--- config.mk ---
export PLATFORM = asap7
export DESIGN_NAME = addsub32_arbiter_flat
export DESIGN_NICKNAME = d
export VERILOG_FILES = /design/src/rtl/addsub_pkg.sv /design/src/rtl/addsub32_arbiter_if.sv /design/src/rtl/addsub32.sv /design/src/rtl/rr_pick.sv /design/src/rtl/addsub32_arbiter.sv /design/src/flat_wrapper.sv
export SDC_FILE = /design/constraint.sdc
export NUM_CORES = 1
export LEC_CHECK = 0
export ABC_AREA = 0
export BUFFER_PORTS_ARGS = -buffer_cell BUFx2_ASAP7_75t_R
export CORE_MARGIN = 2
export CORE_UTILIZATION = 25
export CORNER = TC
export CTS_BUF_LIST = BUFx16f_ASAP7_75t_R
export CTS_CLUSTER_SIZE = 25
export DETAILED_ROUTE_END_ITERATION = 10
export SYNTH_ARGS = -nofsm -noshare
export SYNTH_HDL_FRONTEND = slang
export SYNTH_SLANG_ARGS = --single-unit
--- constraint.sdc ---
# times in ps, capacitances in fF
create_clock -name clk -period 1630 [get_ports clk]
set_input_delay 244.5 -clock clk [delete_from_list [all_inputs] [get_ports clk]]
set_output_delay 244.5 -clock clk [all_outputs]
set_load 2 [all_outputs]
--- src/rtl/addsub_pkg.sv ---
// ----------------------------------------------------------------------------
// addsub_pkg
//   Shared types and constants for the addsub32 sharing arbiter.
//   - ADDSUB_W : datapath width of the shared adder/subtractor.
//   - ID_MAX_W : widest requester id carried in a response (NREQ <= 8).
//   - arb_state_t : sequencer states (idle / settle / respond).
//   - rsp_t : captured result, packed so downstream logic can reuse it.
// ----------------------------------------------------------------------------
package addsub_pkg;

  localparam int ADDSUB_W = 32;
  localparam int ID_MAX_W = 3;

  typedef enum logic [1:0] {
    S_IDLE,
    S_SETTLE,
    S_RESP
  } arb_state_t;

  typedef struct packed {
    logic [ADDSUB_W-1:0] sum;
    logic                cout;
    logic                v;
    logic [ID_MAX_W-1:0] id;
  } rsp_t;

endpackage

--- src/rtl/addsub32_arbiter_if.sv ---
// ----------------------------------------------------------------------------
// addsub32_arbiter_if
//   Request/response bundle between NREQ clients and the arbiter.
//   Request side  : req_valid/req_ready handshake per requester, operands
//                   req_a/req_b (slice i = requester i), req_sub (1 = A-B).
//   Response side : rsp_valid/rsp_ready handshake, rsp_id, rsp_sum,
//                   rsp_cout, rsp_v.
//   master : the client side (drives requests, accepts responses).
//   slave  : the arbiter side.
// ----------------------------------------------------------------------------
interface addsub32_arbiter_if
  import addsub_pkg::*;
#(
  parameter int NREQ = 4
);

  localparam int IDW = $clog2(NREQ);

  logic [NREQ-1:0]          req_valid;
  logic [NREQ-1:0]          req_ready;
  logic [NREQ*ADDSUB_W-1:0] req_a;
  logic [NREQ*ADDSUB_W-1:0] req_b;
  logic [NREQ-1:0]          req_sub;

  logic                     rsp_valid;
  logic                     rsp_ready;
  logic [IDW-1:0]           rsp_id;
  logic [ADDSUB_W-1:0]      rsp_sum;
  logic                     rsp_cout;
  logic                     rsp_v;

  modport master (
    output req_valid, req_a, req_b, req_sub, rsp_ready,
    input  req_ready, rsp_valid, rsp_id, rsp_sum, rsp_cout, rsp_v
  );

  modport slave (
    input  req_valid, req_a, req_b, req_sub, rsp_ready,
    output req_ready, rsp_valid, rsp_id, rsp_sum, rsp_cout, rsp_v
  );

endinterface

--- src/rtl/addsub32.sv ---
// ----------------------------------------------------------------------------
// addsub32
//   Ripple-carry adder/subtractor, purely combinational.
//   a, b : operands      sub : 1 = a - b (a + ~b + 1), 0 = a + b
//   ans  : result        cout : carry out of bit 31
//   v    : signed overflow (carry into bit 31 XOR carry out of bit 31)
// ----------------------------------------------------------------------------
module addsub32
  import addsub_pkg::*;
(
  input  logic [ADDSUB_W-1:0] a,
  input  logic [ADDSUB_W-1:0] b,
  input  logic                sub,
  output logic [ADDSUB_W-1:0] ans,
  output logic                cout,
  output logic                v
);

  logic [ADDSUB_W:0]   c;
  logic [ADDSUB_W-1:0] bx;

  always_comb begin
    // NOTE: every variable gets a value before any branch or loop touches it,
    // so no path leaves it unassigned and no latch is inferred.
    bx   = b ^ {ADDSUB_W{sub}};
    c    = '0;
    ans  = '0;
    c[0] = sub;
    for (int i = 0; i < ADDSUB_W; i++) begin
      ans[i]   = a[i] ^ bx[i] ^ c[i];
      c[i+1]   = (a[i] & bx[i]) | (c[i] & (a[i] ^ bx[i]));
    end
  end

  assign cout = c[ADDSUB_W];
  assign v    = c[ADDSUB_W] ^ c[ADDSUB_W-1];

endmodule

--- src/rtl/rr_pick.sv ---
// ----------------------------------------------------------------------------
// rr_pick
//   Round-robin winner selection: first set bit of `valid` at or after `ptr`,
//   wrapping NREQ-1 -> 0.
//   valid : request vector       ptr : highest-priority index this round
//   grant : one-hot winner       idx : winner index
//   any   : at least one request present
// ----------------------------------------------------------------------------
module rr_pick #(
  parameter int NREQ = 4
) (
  input  logic [NREQ-1:0]         valid,
  input  logic [$clog2(NREQ)-1:0] ptr,
  output logic [NREQ-1:0]         grant,
  output logic [$clog2(NREQ)-1:0] idx,
  output logic                    any
);

  localparam int IDW = $clog2(NREQ);

  logic [IDW-1:0] cand;

  // Walk offsets from farthest to nearest so the nearest valid index after
  // ptr is the last one written and therefore wins.
  always_comb begin
    idx   = '0;
    any   = 1'b0;
    cand  = '0;
    grant = '0;
    for (int off = NREQ - 1; off >= 0; off--) begin
      cand = IDW'((int'(ptr) + off) % NREQ);
      if (valid[cand]) begin
        idx = cand;
        any = 1'b1;
      end
    end
    if (any) grant[idx] = 1'b1;
  end

endmodule

--- src/rtl/addsub32_arbiter.sv ---
// ----------------------------------------------------------------------------
// addsub32_arbiter
//   Shares one addsub32 among NREQ requesters. One request is granted at a
//   time; its operands are registered so the ripple path sees stable inputs,
//   the result is captured SETTLE cycles after the grant and presented on a
//   valid/ready response port tagged with the requester id.
//   clk   : rising-edge clock
//   rst_n : asynchronous active-low reset
//   bus   : request/response bundle (slave side)
//   NREQ  : requesters, 2..8     SETTLE : grant-to-capture cycles, >= 1
// ----------------------------------------------------------------------------
module addsub32_arbiter
  import addsub_pkg::*;
#(
  parameter int NREQ   = 4,
  parameter int SETTLE = 2
) (
  input  logic               clk,
  input  logic               rst_n,
  addsub32_arbiter_if.slave  bus
);

  localparam int IDW = $clog2(NREQ);
  localparam int CW  = (SETTLE > 1) ? $clog2(SETTLE) : 1;

  arb_state_t          state_q, state_d;
  logic [IDW-1:0]      rr_ptr_q;
  logic [IDW-1:0]      cur_id_q;
  logic [CW-1:0]       cnt_q;
  logic [ADDSUB_W-1:0] op_a_q, op_b_q;
  logic                op_sub_q;
  rsp_t                rsp_q;
  logic                rsp_valid_q;

  logic [NREQ-1:0]     win_onehot;
  logic [IDW-1:0]      win_idx;
  logic                win_any;

  logic [ADDSUB_W-1:0] add_ans;
  logic                add_cout, add_v;

  logic                do_grant, do_capture, do_accept;

  rr_pick #(.NREQ(NREQ)) u_rr_pick (
    .valid (bus.req_valid),
    .ptr   (rr_ptr_q),
    .grant (win_onehot),
    .idx   (win_idx),
    .any   (win_any)
  );

  addsub32 u_addsub32 (
    .a    (op_a_q),
    .b    (op_b_q),
    .sub  (op_sub_q),
    .ans  (add_ans),
    .cout (add_cout),
    .v    (add_v)
  );

  // Next-state and handshake decode. req_ready is additionally gated by
  // rst_n so no requester sees an accept while the block is held in reset.
  always_comb begin
    state_d       = state_q;
    do_grant      = 1'b0;
    do_capture    = 1'b0;
    do_accept     = 1'b0;
    bus.req_ready = '0;
    case (state_q)
      S_IDLE: begin
        if (win_any && rst_n) begin
          do_grant      = 1'b1;
          bus.req_ready = win_onehot;
          state_d       = S_SETTLE;
        end
      end
      S_SETTLE: begin
        if (cnt_q == '0) begin
          do_capture = 1'b1;
          state_d    = S_RESP;
        end
      end
      S_RESP: begin
        if (rsp_valid_q && bus.rsp_ready) begin
          do_accept = 1'b1;
          state_d   = S_IDLE;
        end
      end
      default: state_d = S_IDLE;
    endcase
  end

  always_ff @(posedge clk or negedge rst_n) begin
    // NOTE: state elements update with non-blocking assignments so every
    // register samples pre-edge values regardless of statement order.
    if (!rst_n) state_q <= S_IDLE;
    else        state_q <= state_d;
  end

  always_ff @(posedge clk or negedge rst_n) begin
    if (!rst_n) begin
      rr_ptr_q    <= '0;
      cur_id_q    <= '0;
      cnt_q       <= '0;
      op_a_q      <= '0;
      op_b_q      <= '0;
      op_sub_q    <= 1'b0;
      rsp_q       <= '0;
      rsp_valid_q <= 1'b0;
    end else begin
      // Operands change only on a grant, so they stay frozen from the grant
      // edge until the response has been taken.
      if (do_grant) begin
        op_a_q   <= bus.req_a[int'(win_idx) * ADDSUB_W +: ADDSUB_W];
        op_b_q   <= bus.req_b[int'(win_idx) * ADDSUB_W +: ADDSUB_W];
        op_sub_q <= bus.req_sub[win_idx];
        cur_id_q <= win_idx;
        cnt_q    <= CW'(SETTLE - 1);
      end

      if (state_q == S_SETTLE && cnt_q != '0) cnt_q <= cnt_q - 1'b1;

      if (do_capture) begin
        rsp_q.sum   <= add_ans;
        rsp_q.cout  <= add_cout;
        rsp_q.v     <= add_v;
        rsp_q.id    <= ID_MAX_W'(cur_id_q);
        rsp_valid_q <= 1'b1;
      end

      // The pointer moves only past the index actually served.
      if (do_accept) begin
        rsp_valid_q <= 1'b0;
        rr_ptr_q    <= (cur_id_q == IDW'(NREQ - 1)) ? '0 : cur_id_q + 1'b1;
      end
    end
  end

  assign bus.rsp_valid = rsp_valid_q;
  assign bus.rsp_sum   = rsp_q.sum;
  assign bus.rsp_cout  = rsp_q.cout;
  assign bus.rsp_v     = rsp_q.v;
  assign bus.rsp_id    = rsp_q.id[IDW-1:0];

endmodule

--- src/flat_wrapper.sv ---
// flat-port wrapper written by rule: the top's interface ports become plain ports
module addsub32_arbiter_flat import addsub_pkg::*;
#(
  parameter int NREQ   = 4,
  parameter int SETTLE = 2
)
  (clk, rst_n, bus_req_valid, bus_req_a, bus_req_b, bus_req_sub, bus_rsp_ready, bus_req_ready, bus_rsp_valid, bus_rsp_id, bus_rsp_sum, bus_rsp_cout, bus_rsp_v);
  addsub32_arbiter_if #(.NREQ(NREQ)) bus_i ();
  input  logic clk;
  input  logic rst_n;
  input wire logic [$bits(bus_i.req_valid)-1:0] bus_req_valid;
  input wire logic [$bits(bus_i.req_a)-1:0] bus_req_a;
  input wire logic [$bits(bus_i.req_b)-1:0] bus_req_b;
  input wire logic [$bits(bus_i.req_sub)-1:0] bus_req_sub;
  input wire logic [$bits(bus_i.rsp_ready)-1:0] bus_rsp_ready;
  output wire logic [$bits(bus_i.req_ready)-1:0] bus_req_ready;
  output wire logic [$bits(bus_i.rsp_valid)-1:0] bus_rsp_valid;
  output wire logic [$bits(bus_i.rsp_id)-1:0] bus_rsp_id;
  output wire logic [$bits(bus_i.rsp_sum)-1:0] bus_rsp_sum;
  output wire logic [$bits(bus_i.rsp_cout)-1:0] bus_rsp_cout;
  output wire logic [$bits(bus_i.rsp_v)-1:0] bus_rsp_v;
  assign bus_i.req_valid = bus_req_valid;
  assign bus_i.req_a = bus_req_a;
  assign bus_i.req_b = bus_req_b;
  assign bus_i.req_sub = bus_req_sub;
  assign bus_i.rsp_ready = bus_rsp_ready;
  assign bus_req_ready = bus_i.req_ready;
  assign bus_rsp_valid = bus_i.rsp_valid;
  assign bus_rsp_id = bus_i.rsp_id;
  assign bus_rsp_sum = bus_i.rsp_sum;
  assign bus_rsp_cout = bus_i.rsp_cout;
  assign bus_rsp_v = bus_i.rsp_v;
  addsub32_arbiter #(.NREQ(NREQ), .SETTLE(SETTLE)) u_core (.clk(clk), .rst_n(rst_n), .bus(bus_i));
endmodule
--- asap7_excerpts/config.mk ---
# From asap7/config.mk (excerpt)
# A value set with ?= is a default, which the design's own settings replace.
export DONT_USE_CELLS          = *x1p*_ASAP7* *xp*_ASAP7*
export DONT_USE_CELLS          += SDF* ICG*
export IO_PLACER_H             ?= M4
export IO_PLACER_V             ?= M5
export PLACE_DENSITY ?= 0.60
export MIN_ROUTING_LAYER       ?= M2
export MIN_CLK_ROUTING_LAYER   ?= M4
export MAX_ROUTING_LAYER       ?= M7
--- asap7_excerpts/tech.lef ---
# From asap7/lef/asap7_tech_1x_201209.lef (excerpt)
LAYER M1
  TYPE ROUTING ;
  DIRECTION VERTICAL ;
  PITCH 0.036 ;
  WIDTH 0.018 ;
END M1
LAYER M2
  TYPE ROUTING ;
  DIRECTION HORIZONTAL ;
  WIDTH 0.018 ;
  PITCH 0.045 0.036 ;
END M2
LAYER M3
  TYPE ROUTING ;
  DIRECTION VERTICAL ;
  PITCH 0.036 ;
  WIDTH 0.018 ;
END M3
LAYER M4
  TYPE ROUTING ;
  DIRECTION HORIZONTAL ;
  PITCH 0.048 ;
  WIDTH 0.024 ;
END M4
LAYER M5
  TYPE ROUTING ;
  DIRECTION VERTICAL ;
  PITCH 0.048 ;
  WIDTH 0.024 ;
END M5
LAYER M6
  TYPE ROUTING ;
  DIRECTION HORIZONTAL ;
  PITCH 0.064 ;
  WIDTH 0.032 ;
END M6
LAYER M7
  TYPE ROUTING ;
  DIRECTION VERTICAL ;
  PITCH 0.064 ;
  WIDTH 0.032 ;
  TYPE ROUTING ;
  DIRECTION VERTICAL ;
END M7
# From asap7/lef/asap7sc7p5t_28_R_1x_220121a.lef (excerpt)
SITE asap7sc7p5t
  CLASS CORE ;
  SIZE 0.054 BY 0.270 ;
END asap7sc7p5t
--- asap7_excerpts/setRC.tcl ---
# From asap7/setRC.tcl (excerpt)
# kohm/um and fF/um, for estimates until the routed wires are extracted.
set_layer_rc -layer M2 -resistance 4.62311E-02 -capacitance 1.84542E-01
set_layer_rc -layer M3 -resistance 3.63251E-02 -capacitance 1.53955E-01
set_layer_rc -layer M4 -resistance 2.03083E-02 -capacitance 1.89434E-01
set_layer_rc -layer M5 -resistance 1.93005E-02 -capacitance 1.71593E-01
set_layer_rc -layer M6 -resistance 1.18619E-02 -capacitance 1.76146E-01
set_layer_rc -layer M7 -resistance 1.25311E-02 -capacitance 1.47030E-01
set_wire_rc -signal -resistance 3.23151E-02 -capacitance 1.73323E-01
set_wire_rc -clock -resistance 5.13971E-02 -capacitance 1.44549E-01
--- asap7_excerpts/cells.lib ---
/* An excerpt, not the whole library; the values are those that the flow read. Cells: for some kinds
   of gate, the type with the most total area after synthesis. It also covers part of the worst
   setup path after synthesis. Some of that path's arcs have their delay table, with only the index
   points near the path's slews and loads. Of an arc's conditions, only those that set its delay on
   the path are kept. Further tables are examples, with their first few index points only. Units and
   nominal conditions, the same in each file, are given once. Everything else is left out. */
/* asap7/lib/NLDM/asap7sc7p5t_AO_RVT_TT_nldm_211120.lib.gz */
library (asap7sc7p5t_AO_RVT_TT_nldm_211120) {
  delay_model : table_lookup;
  capacitive_load_unit (1,ff);
  leakage_power_unit : "1pW";
  time_unit : "1ps";
  voltage_unit : "1V";
  input_threshold_pct_fall : 50;
  input_threshold_pct_rise : 50;
  nom_temperature : 25;
  nom_voltage : 0.7;
  output_threshold_pct_fall : 50;
  output_threshold_pct_rise : 50;
  slew_lower_threshold_pct_fall : 10;
  slew_lower_threshold_pct_rise : 10;
  slew_upper_threshold_pct_fall : 90;
  slew_upper_threshold_pct_rise : 90;
  operating_conditions (PVT_0P7V_25C) {
    process : 1;
    temperature : 25;
    voltage : 0.7;
  }
  cell (AO21x1_ASAP7_75t_R) {
    area : 0.08748;
    leakage_power () {
      value : 121.333;
    }
    pin (Y) {
      direction : output;
      function : "(A1 * A2) + (B)";
    }
    pin (A1) {
      direction : input;
      capacitance : 0.556025;
    }
    pin (A2) {
      direction : input;
      capacitance : 0.57002;
    }
    pin (B) {
      direction : input;
      capacitance : 0.570737;
    }
  }
}
/* asap7/lib/NLDM/asap7sc7p5t_INVBUF_RVT_TT_nldm_220122.lib.gz */
library (asap7sc7p5t_INVBUF_RVT_TT_nldm_211120) {
  lu_table_template (delay_template_7x7_x1) {
    variable_1 : input_net_transition;
    variable_2 : total_output_net_capacitance;
  }
  cell (INVx1_ASAP7_75t_R) {
    area : 0.04374;
    pin (Y) {
      direction : output;
      function : "!A";
      timing () {
        related_pin : "A";
        timing_sense : negative_unate;
        timing_type : combinational;
        cell_fall (delay_template_7x7_x1) {
          index_1 ("20, 40");
          index_2 ("0.72, 1.44, 2.88");
          values ( \
            "10.1061, 13.3743, 18.4017", \
            "13.269, 17.8226, 24.5832" \
          );
        }
      }
    }
    pin (A) {
      direction : input;
      capacitance : 0.619928;
    }
  }
}
/* asap7/lib/NLDM/asap7sc7p5t_OA_RVT_TT_nldm_211120.lib.gz */
library (asap7sc7p5t_OA_RVT_TT_nldm_211120) {
  lu_table_template (delay_template_7x7_x1) {
    variable_1 : input_net_transition;
    variable_2 : total_output_net_capacitance;
  }
  power_lut_template (power_template_7x7_x1) {
    variable_1 : input_transition_time;
    variable_2 : total_output_net_capacitance;
  }
  cell (OA211x2_ASAP7_75t_R) {
    area : 0.11664;
    leakage_power () {
      value : 158.446;
    }
    pin (Y) {
      direction : output;
      function : "(A1 * B * C) + (A2 * B * C)";
      internal_power () {
        related_pin : "C";
        when : "(!A1 * A2 * B)";
        rise_power (power_template_7x7_x1) {
          index_1 ("5, 10");
          index_2 ("1.44, 2.88");
          values ( \
            "0.182451, 0.188444", \
            "0.18054, 0.186668" \
          );
        }
      }
    }
    pin (A1) {
      direction : input;
      capacitance : 0.488092;
    }
    pin (A2) {
      direction : input;
      capacitance : 0.516908;
    }
    pin (B) {
      direction : input;
      capacitance : 0.393812;
    }
    pin (C) {
      direction : input;
      capacitance : 0.404454;
    }
  }
  cell (OA21x2_ASAP7_75t_R) {
    area : 0.10206;
    pin (Y) {
      direction : output;
      function : "(A1 * B) + (A2 * B)";
      timing () {
        related_pin : "B";
        timing_sense : positive_unate;
        timing_type : combinational;
        when : "(A1 * !A2)";
        cell_rise (delay_template_7x7_x1) {
          index_1 ("10, 20");
          index_2 ("1.44, 2.88");
          values ( \
            "22.9436, 26.6196", \
            "25.2324, 28.9025" \
          );
        }
      }
    }
    pin (A1) {
      direction : input;
      capacitance : 0.554684;
    }
    pin (A2) {
      direction : input;
      capacitance : 0.584891;
    }
    pin (B) {
      direction : input;
      capacitance : 0.572654;
    }
  }
}
/* asap7/lib/NLDM/asap7sc7p5t_SEQ_RVT_TT_nldm_220123.lib */
library (asap7sc7p5t_SEQ_RVT_TT_nldm_220123) {
  lu_table_template (delay_template_7x7) {
    variable_1 : input_net_transition;
    variable_2 : total_output_net_capacitance;
  }
  power_lut_template (passive_power_template_7x1) {
    variable_1 : input_transition_time;
  }
  cell (DFFASRHQNx1_ASAP7_75t_R) {
    area : 0.37908;
    leakage_power () {
      value : 288.555;
    }
    pin (QN) {
      direction : output;
      function : "IQN";
      timing () {
        related_pin : "CLK";
        timing_sense : non_unate;
        timing_type : rising_edge;
        cell_fall (delay_template_7x7) {
          index_1 ("5, 10, 20");
          index_2 ("0.72, 1.44");
          values ( \
            "52.3163, 58.133", \
            "54.0278, 59.8579", \
            "57.3852, 63.2169" \
          );
        }
      }
    }
    pin (CLK) {
      direction : input;
      capacitance : 0.462899;
      internal_power () {
        when : "(!D * !RESETN * !SETN * !QN)";
        rise_power (passive_power_template_7x1) {
          index_1 ("5, 10, 20");
          values ( \
            "0.267014, 0.264108, 0.259228" \
          );
        }
      }
    }
    pin (D) {
      direction : input;
      capacitance : 0.561679;
    }
    pin (RESETN) {
      direction : input;
      capacitance : 0.73979;
    }
    pin (SETN) {
      direction : input;
      capacitance : 1.07945;
    }
    ff (IQN,IQNN) {
      clear : "!SETN";
      clocked_on : "CLK";
      next_state : "!D";
      preset : "!RESETN";
    }
  }
}
/* asap7/lib/NLDM/asap7sc7p5t_SIMPLE_RVT_TT_nldm_211120.lib.gz */
library (asap7sc7p5t_SIMPLE_RVT_TT_nldm_211120) {
  lu_table_template (delay_template_7x7_x1) {
    variable_1 : input_net_transition;
    variable_2 : total_output_net_capacitance;
  }
  cell (FAx1_ASAP7_75t_R) {
    area : 0.20412;
    pin (CON) {
      direction : output;
      function : "(!A * !B) + (!A * !CI) + (!B * !CI)";
      timing () {
        related_pin : "A";
        timing_sense : negative_unate;
        timing_type : combinational;
        when : "(!B * CI)";
        cell_fall (delay_template_7x7_x1) {
          index_1 ("5, 10, 20, 40, 80");
          index_2 ("0.72, 1.44, 2.88");
          values ( \
            "14.7375, 18.9506, 27.2955", \
            "16.1809, 20.398, 28.7557", \
            "18.7123, 22.9261, 31.3277", \
            "22.7985, 27.4998, 36.1978", \
            "28.7793, 34.4601, 44.5073" \
          );
        }
      }
    }
    pin (SN) {
      direction : output;
      function : "(A * B * !CI) + (A * !B * CI) + (!A * B * CI) + (!A * !B * !CI)";
    }
    pin (A) {
      direction : input;
      capacitance : 1.82696;
    }
    pin (B) {
      direction : input;
      capacitance : 1.99671;
    }
    pin (CI) {
      direction : input;
      capacitance : 1.49446;
    }
  }
  cell (NAND2x1_ASAP7_75t_R) {
    area : 0.08748;
    pin (Y) {
      direction : output;
      function : "(!A) + (!B)";
      timing () {
        related_pin : "A";
        timing_sense : negative_unate;
        timing_type : combinational;
        cell_rise (delay_template_7x7_x1) {
          index_1 ("20, 40");
          index_2 ("0.72, 1.44, 2.88");
          values ( \
            "15.7507, 18.7545, 24.5881", \
            "21.3315, 25.3203, 32.1452" \
          );
        }
      }
    }
    pin (A) {
      direction : input;
      capacitance : 0.990183;
    }
    pin (B) {
      direction : input;
      capacitance : 0.990331;
    }
  }
  cell (XNOR2x2_ASAP7_75t_R) {
    area : 0.16038;
    pin (Y) {
      direction : output;
      function : "(A * B) + (!A * !B)";
      timing () {
        related_pin : "A";
        timing_sense : negative_unate;
        timing_type : combinational;
        when : "!B";
        cell_rise (delay_template_7x7_x1) {
          index_1 ("20, 40");
          index_2 ("1.44, 2.88");
          values ( \
            "32.8098, 36.1155", \
            "36.9053, 40.2208" \
          );
        }
      }
    }
    pin (A) {
      direction : input;
      capacitance : 0.972655;
    }
    pin (B) {
      direction : input;
      capacitance : 0.940348;
    }
  }
}
* The excerpt's cells in the synthesized netlist
** Cells by type
- DFFASRHQNx1 :: number 109, total area 41.320 sq um
- OA211x2 :: number 133, total area 15.513 sq um
- AO21x1 :: number 137, total area 11.985 sq um
- FAx1 :: number 31, total area 6.328 sq um
- INVx1 :: number 137, total area 5.992 sq um
- OA21x2 :: number 36, total area 3.674 sq um
- NAND2x1 :: number 39, total area 3.412 sq um
- XNOR2x2 :: number 3, total area 0.481 sq um
- types not in the excerpt (19) :: number 211, total area 25.777 sq um
- total :: number 836, total area 114.482 sq um

* Worst setup path after synthesis, arc by arc
No wires, ideal clock.
** Launch
- Path kind :: flip-flop to flip-flop
- Clock arrival at the launching flip-flop :: 0.0 ps
** Arc by arc
- DFFASRHQNx1 :: arc CLK to QN, edge in and out rise to fall, slew at the input 0.0 ps, load 0.53 fF, arc delay 49.1 ps
- BUFx2 :: arc A to Y, edge in and out fall to fall, slew at the input 19.5 ps, load 3.61 fF, arc delay 28.0 ps
- BUFx2 :: arc A to Y, edge in and out fall to fall, slew at the input 16.8 ps, load 9.18 fF, arc delay 36.7 ps
- XNOR2x2 :: arc A to Y, edge in and out fall to rise, slew at the input 34.8 ps, load 1.82 fF, arc delay 36.7 ps
- FAx1 :: arc A to CON, edge in and out rise to fall, slew at the input 14.6 ps, load 2.00 fF, arc delay 24.8 ps
- FAx1 :: arc B to CON, edge in and out fall to rise, slew at the input 40.5 ps, load 0.62 fF, arc delay 30.7 ps
- INVx1 :: arc A to Y, edge in and out rise to fall, slew at the input 37.6 ps, load 2.00 fF, arc delay 19.8 ps
- FAx1 :: arc B to CON, edge in and out fall to rise, slew at the input 22.1 ps, load 0.62 fF, arc delay 25.0 ps
- INVx1 :: arc A to Y, edge in and out rise to fall, slew at the input 33.9 ps, load 2.00 fF, arc delay 18.9 ps
- FAx1 :: arc B to CON, edge in and out fall to rise, slew at the input 21.2 ps, load 0.62 fF, arc delay 24.7 ps
- INVx1 :: arc A to Y, edge in and out rise to fall, slew at the input 33.9 ps, load 2.00 fF, arc delay 18.9 ps
- FAx1 :: arc B to CON, edge in and out fall to rise, slew at the input 21.2 ps, load 0.62 fF, arc delay 24.7 ps
- (+40 left out)
- INVx1 :: arc A to Y, edge in and out rise to fall, slew at the input 33.9 ps, load 1.83 fF, arc delay 18.1 ps
- FAx1 :: arc A to CON, edge in and out fall to rise, slew at the input 20.2 ps, load 0.62 fF, arc delay 23.2 ps
- INVx1 :: arc A to Y, edge in and out rise to fall, slew at the input 33.9 ps, load 1.83 fF, arc delay 18.1 ps
- FAx1 :: arc A to CON, edge in and out fall to rise, slew at the input 20.2 ps, load 0.62 fF, arc delay 23.2 ps
- INVx1 :: arc A to Y, edge in and out rise to fall, slew at the input 33.9 ps, load 1.83 fF, arc delay 18.1 ps
- FAx1 :: arc A to CON, edge in and out fall to rise, slew at the input 20.2 ps, load 0.62 fF, arc delay 23.2 ps
- INVx1 :: arc A to Y, edge in and out rise to fall, slew at the input 33.9 ps, load 1.83 fF, arc delay 18.1 ps
- FAx1 :: arc A to CON, edge in and out fall to rise, slew at the input 20.2 ps, load 1.82 fF, arc delay 32.8 ps
- FAx1 :: arc A to CON, edge in and out rise to fall, slew at the input 52.0 ps, load 2.45 fF, arc delay 35.9 ps
- FAx1 :: arc A to SN, edge in and out fall to fall, slew at the input 47.8 ps, load 0.95 fF, arc delay 53.3 ps
- NAND2x1 :: arc A to Y, edge in and out fall to rise, slew at the input 37.6 ps, load 0.57 fF, arc delay 19.9 ps
- OA21x2 :: arc B to Y, edge in and out rise to rise, slew at the input 19.3 ps, load 0.56 fF, arc delay 22.8 ps
** At the end point
- Arrival :: 1496.5 ps
- Required time :: 1611.2 ps
- Path slack :: 114.7 ps

==> run_results.csv <==
group,metric,value,unit
placement,portBuffers,307,
run_status,status,"complete, no violations",
placement,pre_cts_slack,53.9,ps
critical_path,cp_slowest_cell,"DFFASRHQNx1",
finish,antenna_cells,0,
routing,drt_wl_total,4160,um
logic_synthesis,syn_inst,836,
routing,vias_per_cell,7.38,
floorplanning,core,449,sq um
clock_network,cts_tree,"built",
clock_network,cts_max_path_buffers,2,
floorplanning,initial_utilization,25.5,%
clock_network,clockRootBuffer,"BUFx16f",
timing,tightest_slew,278,ps
routing,first_pass_iters,5,
routing,postRouteAntennaNets,0,
critical_path,cp_slowest_stage_delay,72,ps
timing,skew,5.30,ps
critical_path,worstPathMaxFanout,4,
finish,nNetsFinal,1485,
clock_network,holdBufCountCts,0,
floorplanning,rows,78,
critical_path,worstSetupPathType,"flop to flop",
critical_path,start_kind,"flop",
finish,drive_gt1_share,51.6,%
critical_path,cp-end-kind,"flop",
timing,fin_crit,1559,ps
critical_path,worst_ep_arrival_time,1589,ps
logic_synthesis,yosys_register_bits,109,
timing,hold-worst-slack,57.7,ps
logic_synthesis,async_flop_share,100,%
clock_network,htreeDepth,3,
logic_synthesis,yosysWarnings,1,
timing,relSlewSlack,13.2,%
logic_synthesis,ys.flop_type,"DFFASRHQNx1",
logic_synthesis,netlist_area,114,sq um
placement,place_congestion,0.571,
logic_synthesis,synth_top_area_share,36.1,%
routing,wl_m3,1860,um
critical_path,worst_path_most_repeated_cell,"FAx1",
finish,synthToLayoutAreaGrowth,26.3,%
critical_path,crit_required,1660,ps
placement,dp_hpwl,3340,um
logic_synthesis,synth.top_cells.by_count,"AO21x1 (137), INVx1 (137), OA211x2 (133)",
routing,route.m4.wl,440,um
power,ir_worst_vdd,1.42,mV
timing,hold_viol,0,
logic_synthesis,synth_area_leaders,"DFFASRHQNx1 (36%), OA211x2 (14%), AO21x1 (10%)",
routing,remaining_drc_errors,0,
clock_network,clk_pin_slew,15,ps
global_routing,grt.total_usage,7.51,%
power,powerDensity,4830,nW/um^2
timing,fin_crit_sh,95.7,%
routing,vias,9952,
timing,slew_violations,0,
global_routing,grt_max_degree,132,
clock_network,clock-sinks,109,
global_routing,grt_overflow_total,0,
logic_synthesis,ys_types,27,
run,drv_cap,0,
routing,wl_per_cell,3.09,um
global_routing,grt_pass1_vias,9286,
worst_hold_path,min_path_type,"flop to flop",
floorplanning,die_x,25.4,um
clock_network,cts_buffers,9,
routing,wl_m2,1390,um
timing,setup_viol,0,
timing,rsz0062_at_grt,"yes",
logic_synthesis,yosysTopAreaCell,"DFFASRHQNx1",
clock_network,insertion_delay,51,ps
power,leakagePower,0.0995,uW
logic_synthesis,syn_avg_cell_area,0.137,sq um
floorplanning,die_area,645,sq um
logic_synthesis,yosysSeqAreaShare,36.1,%
floorplanning,chipHeight,25.4,um
routing,drtIter0Drc,398,
timing,final.setup.worst_slack,70.6,ps
floorplanning,ios,308,
timing,max_freq,641,MHz
global_routing,grt_pass1_wl,5880,um
## sequential cells by signal, indices dropped and copies added, names as in the netlist
signal                flops
u_core.op_a_q            32
u_core.cur_id_q           2
u_core.op_sub_q           1
u_core.bus.rsp_cout       1
u_core.bus.rsp_id         2
u_core.bus.rsp_sum       32
u_core.op_b_q            32
u_core.rr_ptr_q           2
u_core.bus.rsp_v          1
u_core.cnt_q              1
u_core.state_q            2
u_core.bus.rsp_valid      1
## final timing paths
path / start / to / slack, ps / cells past startpoint
hold reg to reg: u_core.bus.rsp_v / u_core.bus.rsp_v / 58 / 1
setup reg to reg: u_core.op_sub_q / u_core.bus.rsp_sum[31] / 71 / 62
hold / removal: u_core.bus.rsp_v / u_core.bus.rsp_v / 58 / 1
min in group asynchronous: rst_n / u_core.op_a_q[19] / 193 / 1
max in group asynchronous: rst_n / u_core.op_b_q[28] / 1289 / 2
setup / recovery: u_core.op_sub_q / u_core.bus.rsp_sum[31] / 71 / 62
## timing repair
item                       in CTS  in global routing
setup endpoints to repair       0                  2
resized for setup               0                  4
setup buffers                   0                  1
## worst max-delay path: cells and delay by family, from the launching register on
family                     cells  cell delay [ps]
DFF                            1               72
and+or+nand+nor                2               44
AOI/OAI and AO/OA              2               48
buffers and inverters         27              521
adders and majority gates     31              848
## cells by family after synthesis
kind of cell    after synthesis  synth area share (%)
compound gates              378                  38.0
xor+xnor                     33                  4.62
fa+ha+maj                    31                  5.53
buf+inv                     224                  11.0
flops                       109                  36.1
other cells                   1                0.0382
simple gates                 60                  4.70
## per-stage QoR
step | utilization, % | total power, uW | instance area (sq um) | TNS (ps) | cells
final | 32.2 | 698 | 145 | 0 | 1348
after global routing | 32.2 | 728 | 145 | -16.6 | 1348
after CTS | 32.1 | 700 | 144 | 0 | 1347
after detailed placement | 31.3 | 625 | 141 | 0 | 1331
after global placement | 31.3 | 622 | 141 | 0 | 1331
after floorplan | - | 554 | 119 | 0 | 944
## cell usage in the layout (no fill, tap or decap), types with 6 or more instances in the layout
master and instances:
AND2x2 6, OA211x2 133, INVx1 136, BUFx2 306, DFFASRHQNx1 109, BUFx16f 9
AO21x1 137, FAx1 31, TIEHIx1 109, XOR2x2 30, NAND2x1 39, AO222x2 34
OA222x2 32, BUFx3 10, OA21x2 36
## report_power, final
group | internal, uW | total, uW | switching [uW] | leakage [uW]
Clock | 40.6 | 74.9 | 34.4 | 0.00547
Combinational | 221 | 461 | 240 | 0.0744
Sequential | 139 | 162 | 22.9 | 0.0197
## final cells by class
cell class                 instances  area, sq um
clock buffer                       9         2.89
clock inverter                     7        0.919
timing repair buffer             319         23.6
multi-input combinational        502         60.5
fill                            2183          305
tap                              156         4.55
tie                              109         4.77
inverter                         137         6.01
sequential                       109         41.3
## metal layers
layer / part of all wire [%] / global-route usage [%]
M4: 11 / 3.30
M3: 45 / 13.9
M7: 0 / 0
M6: 0 / 0
M5: 11 / 5.15
M2: 33 / 14.8
No activity file was read; power rests on OpenSTA's default activity.
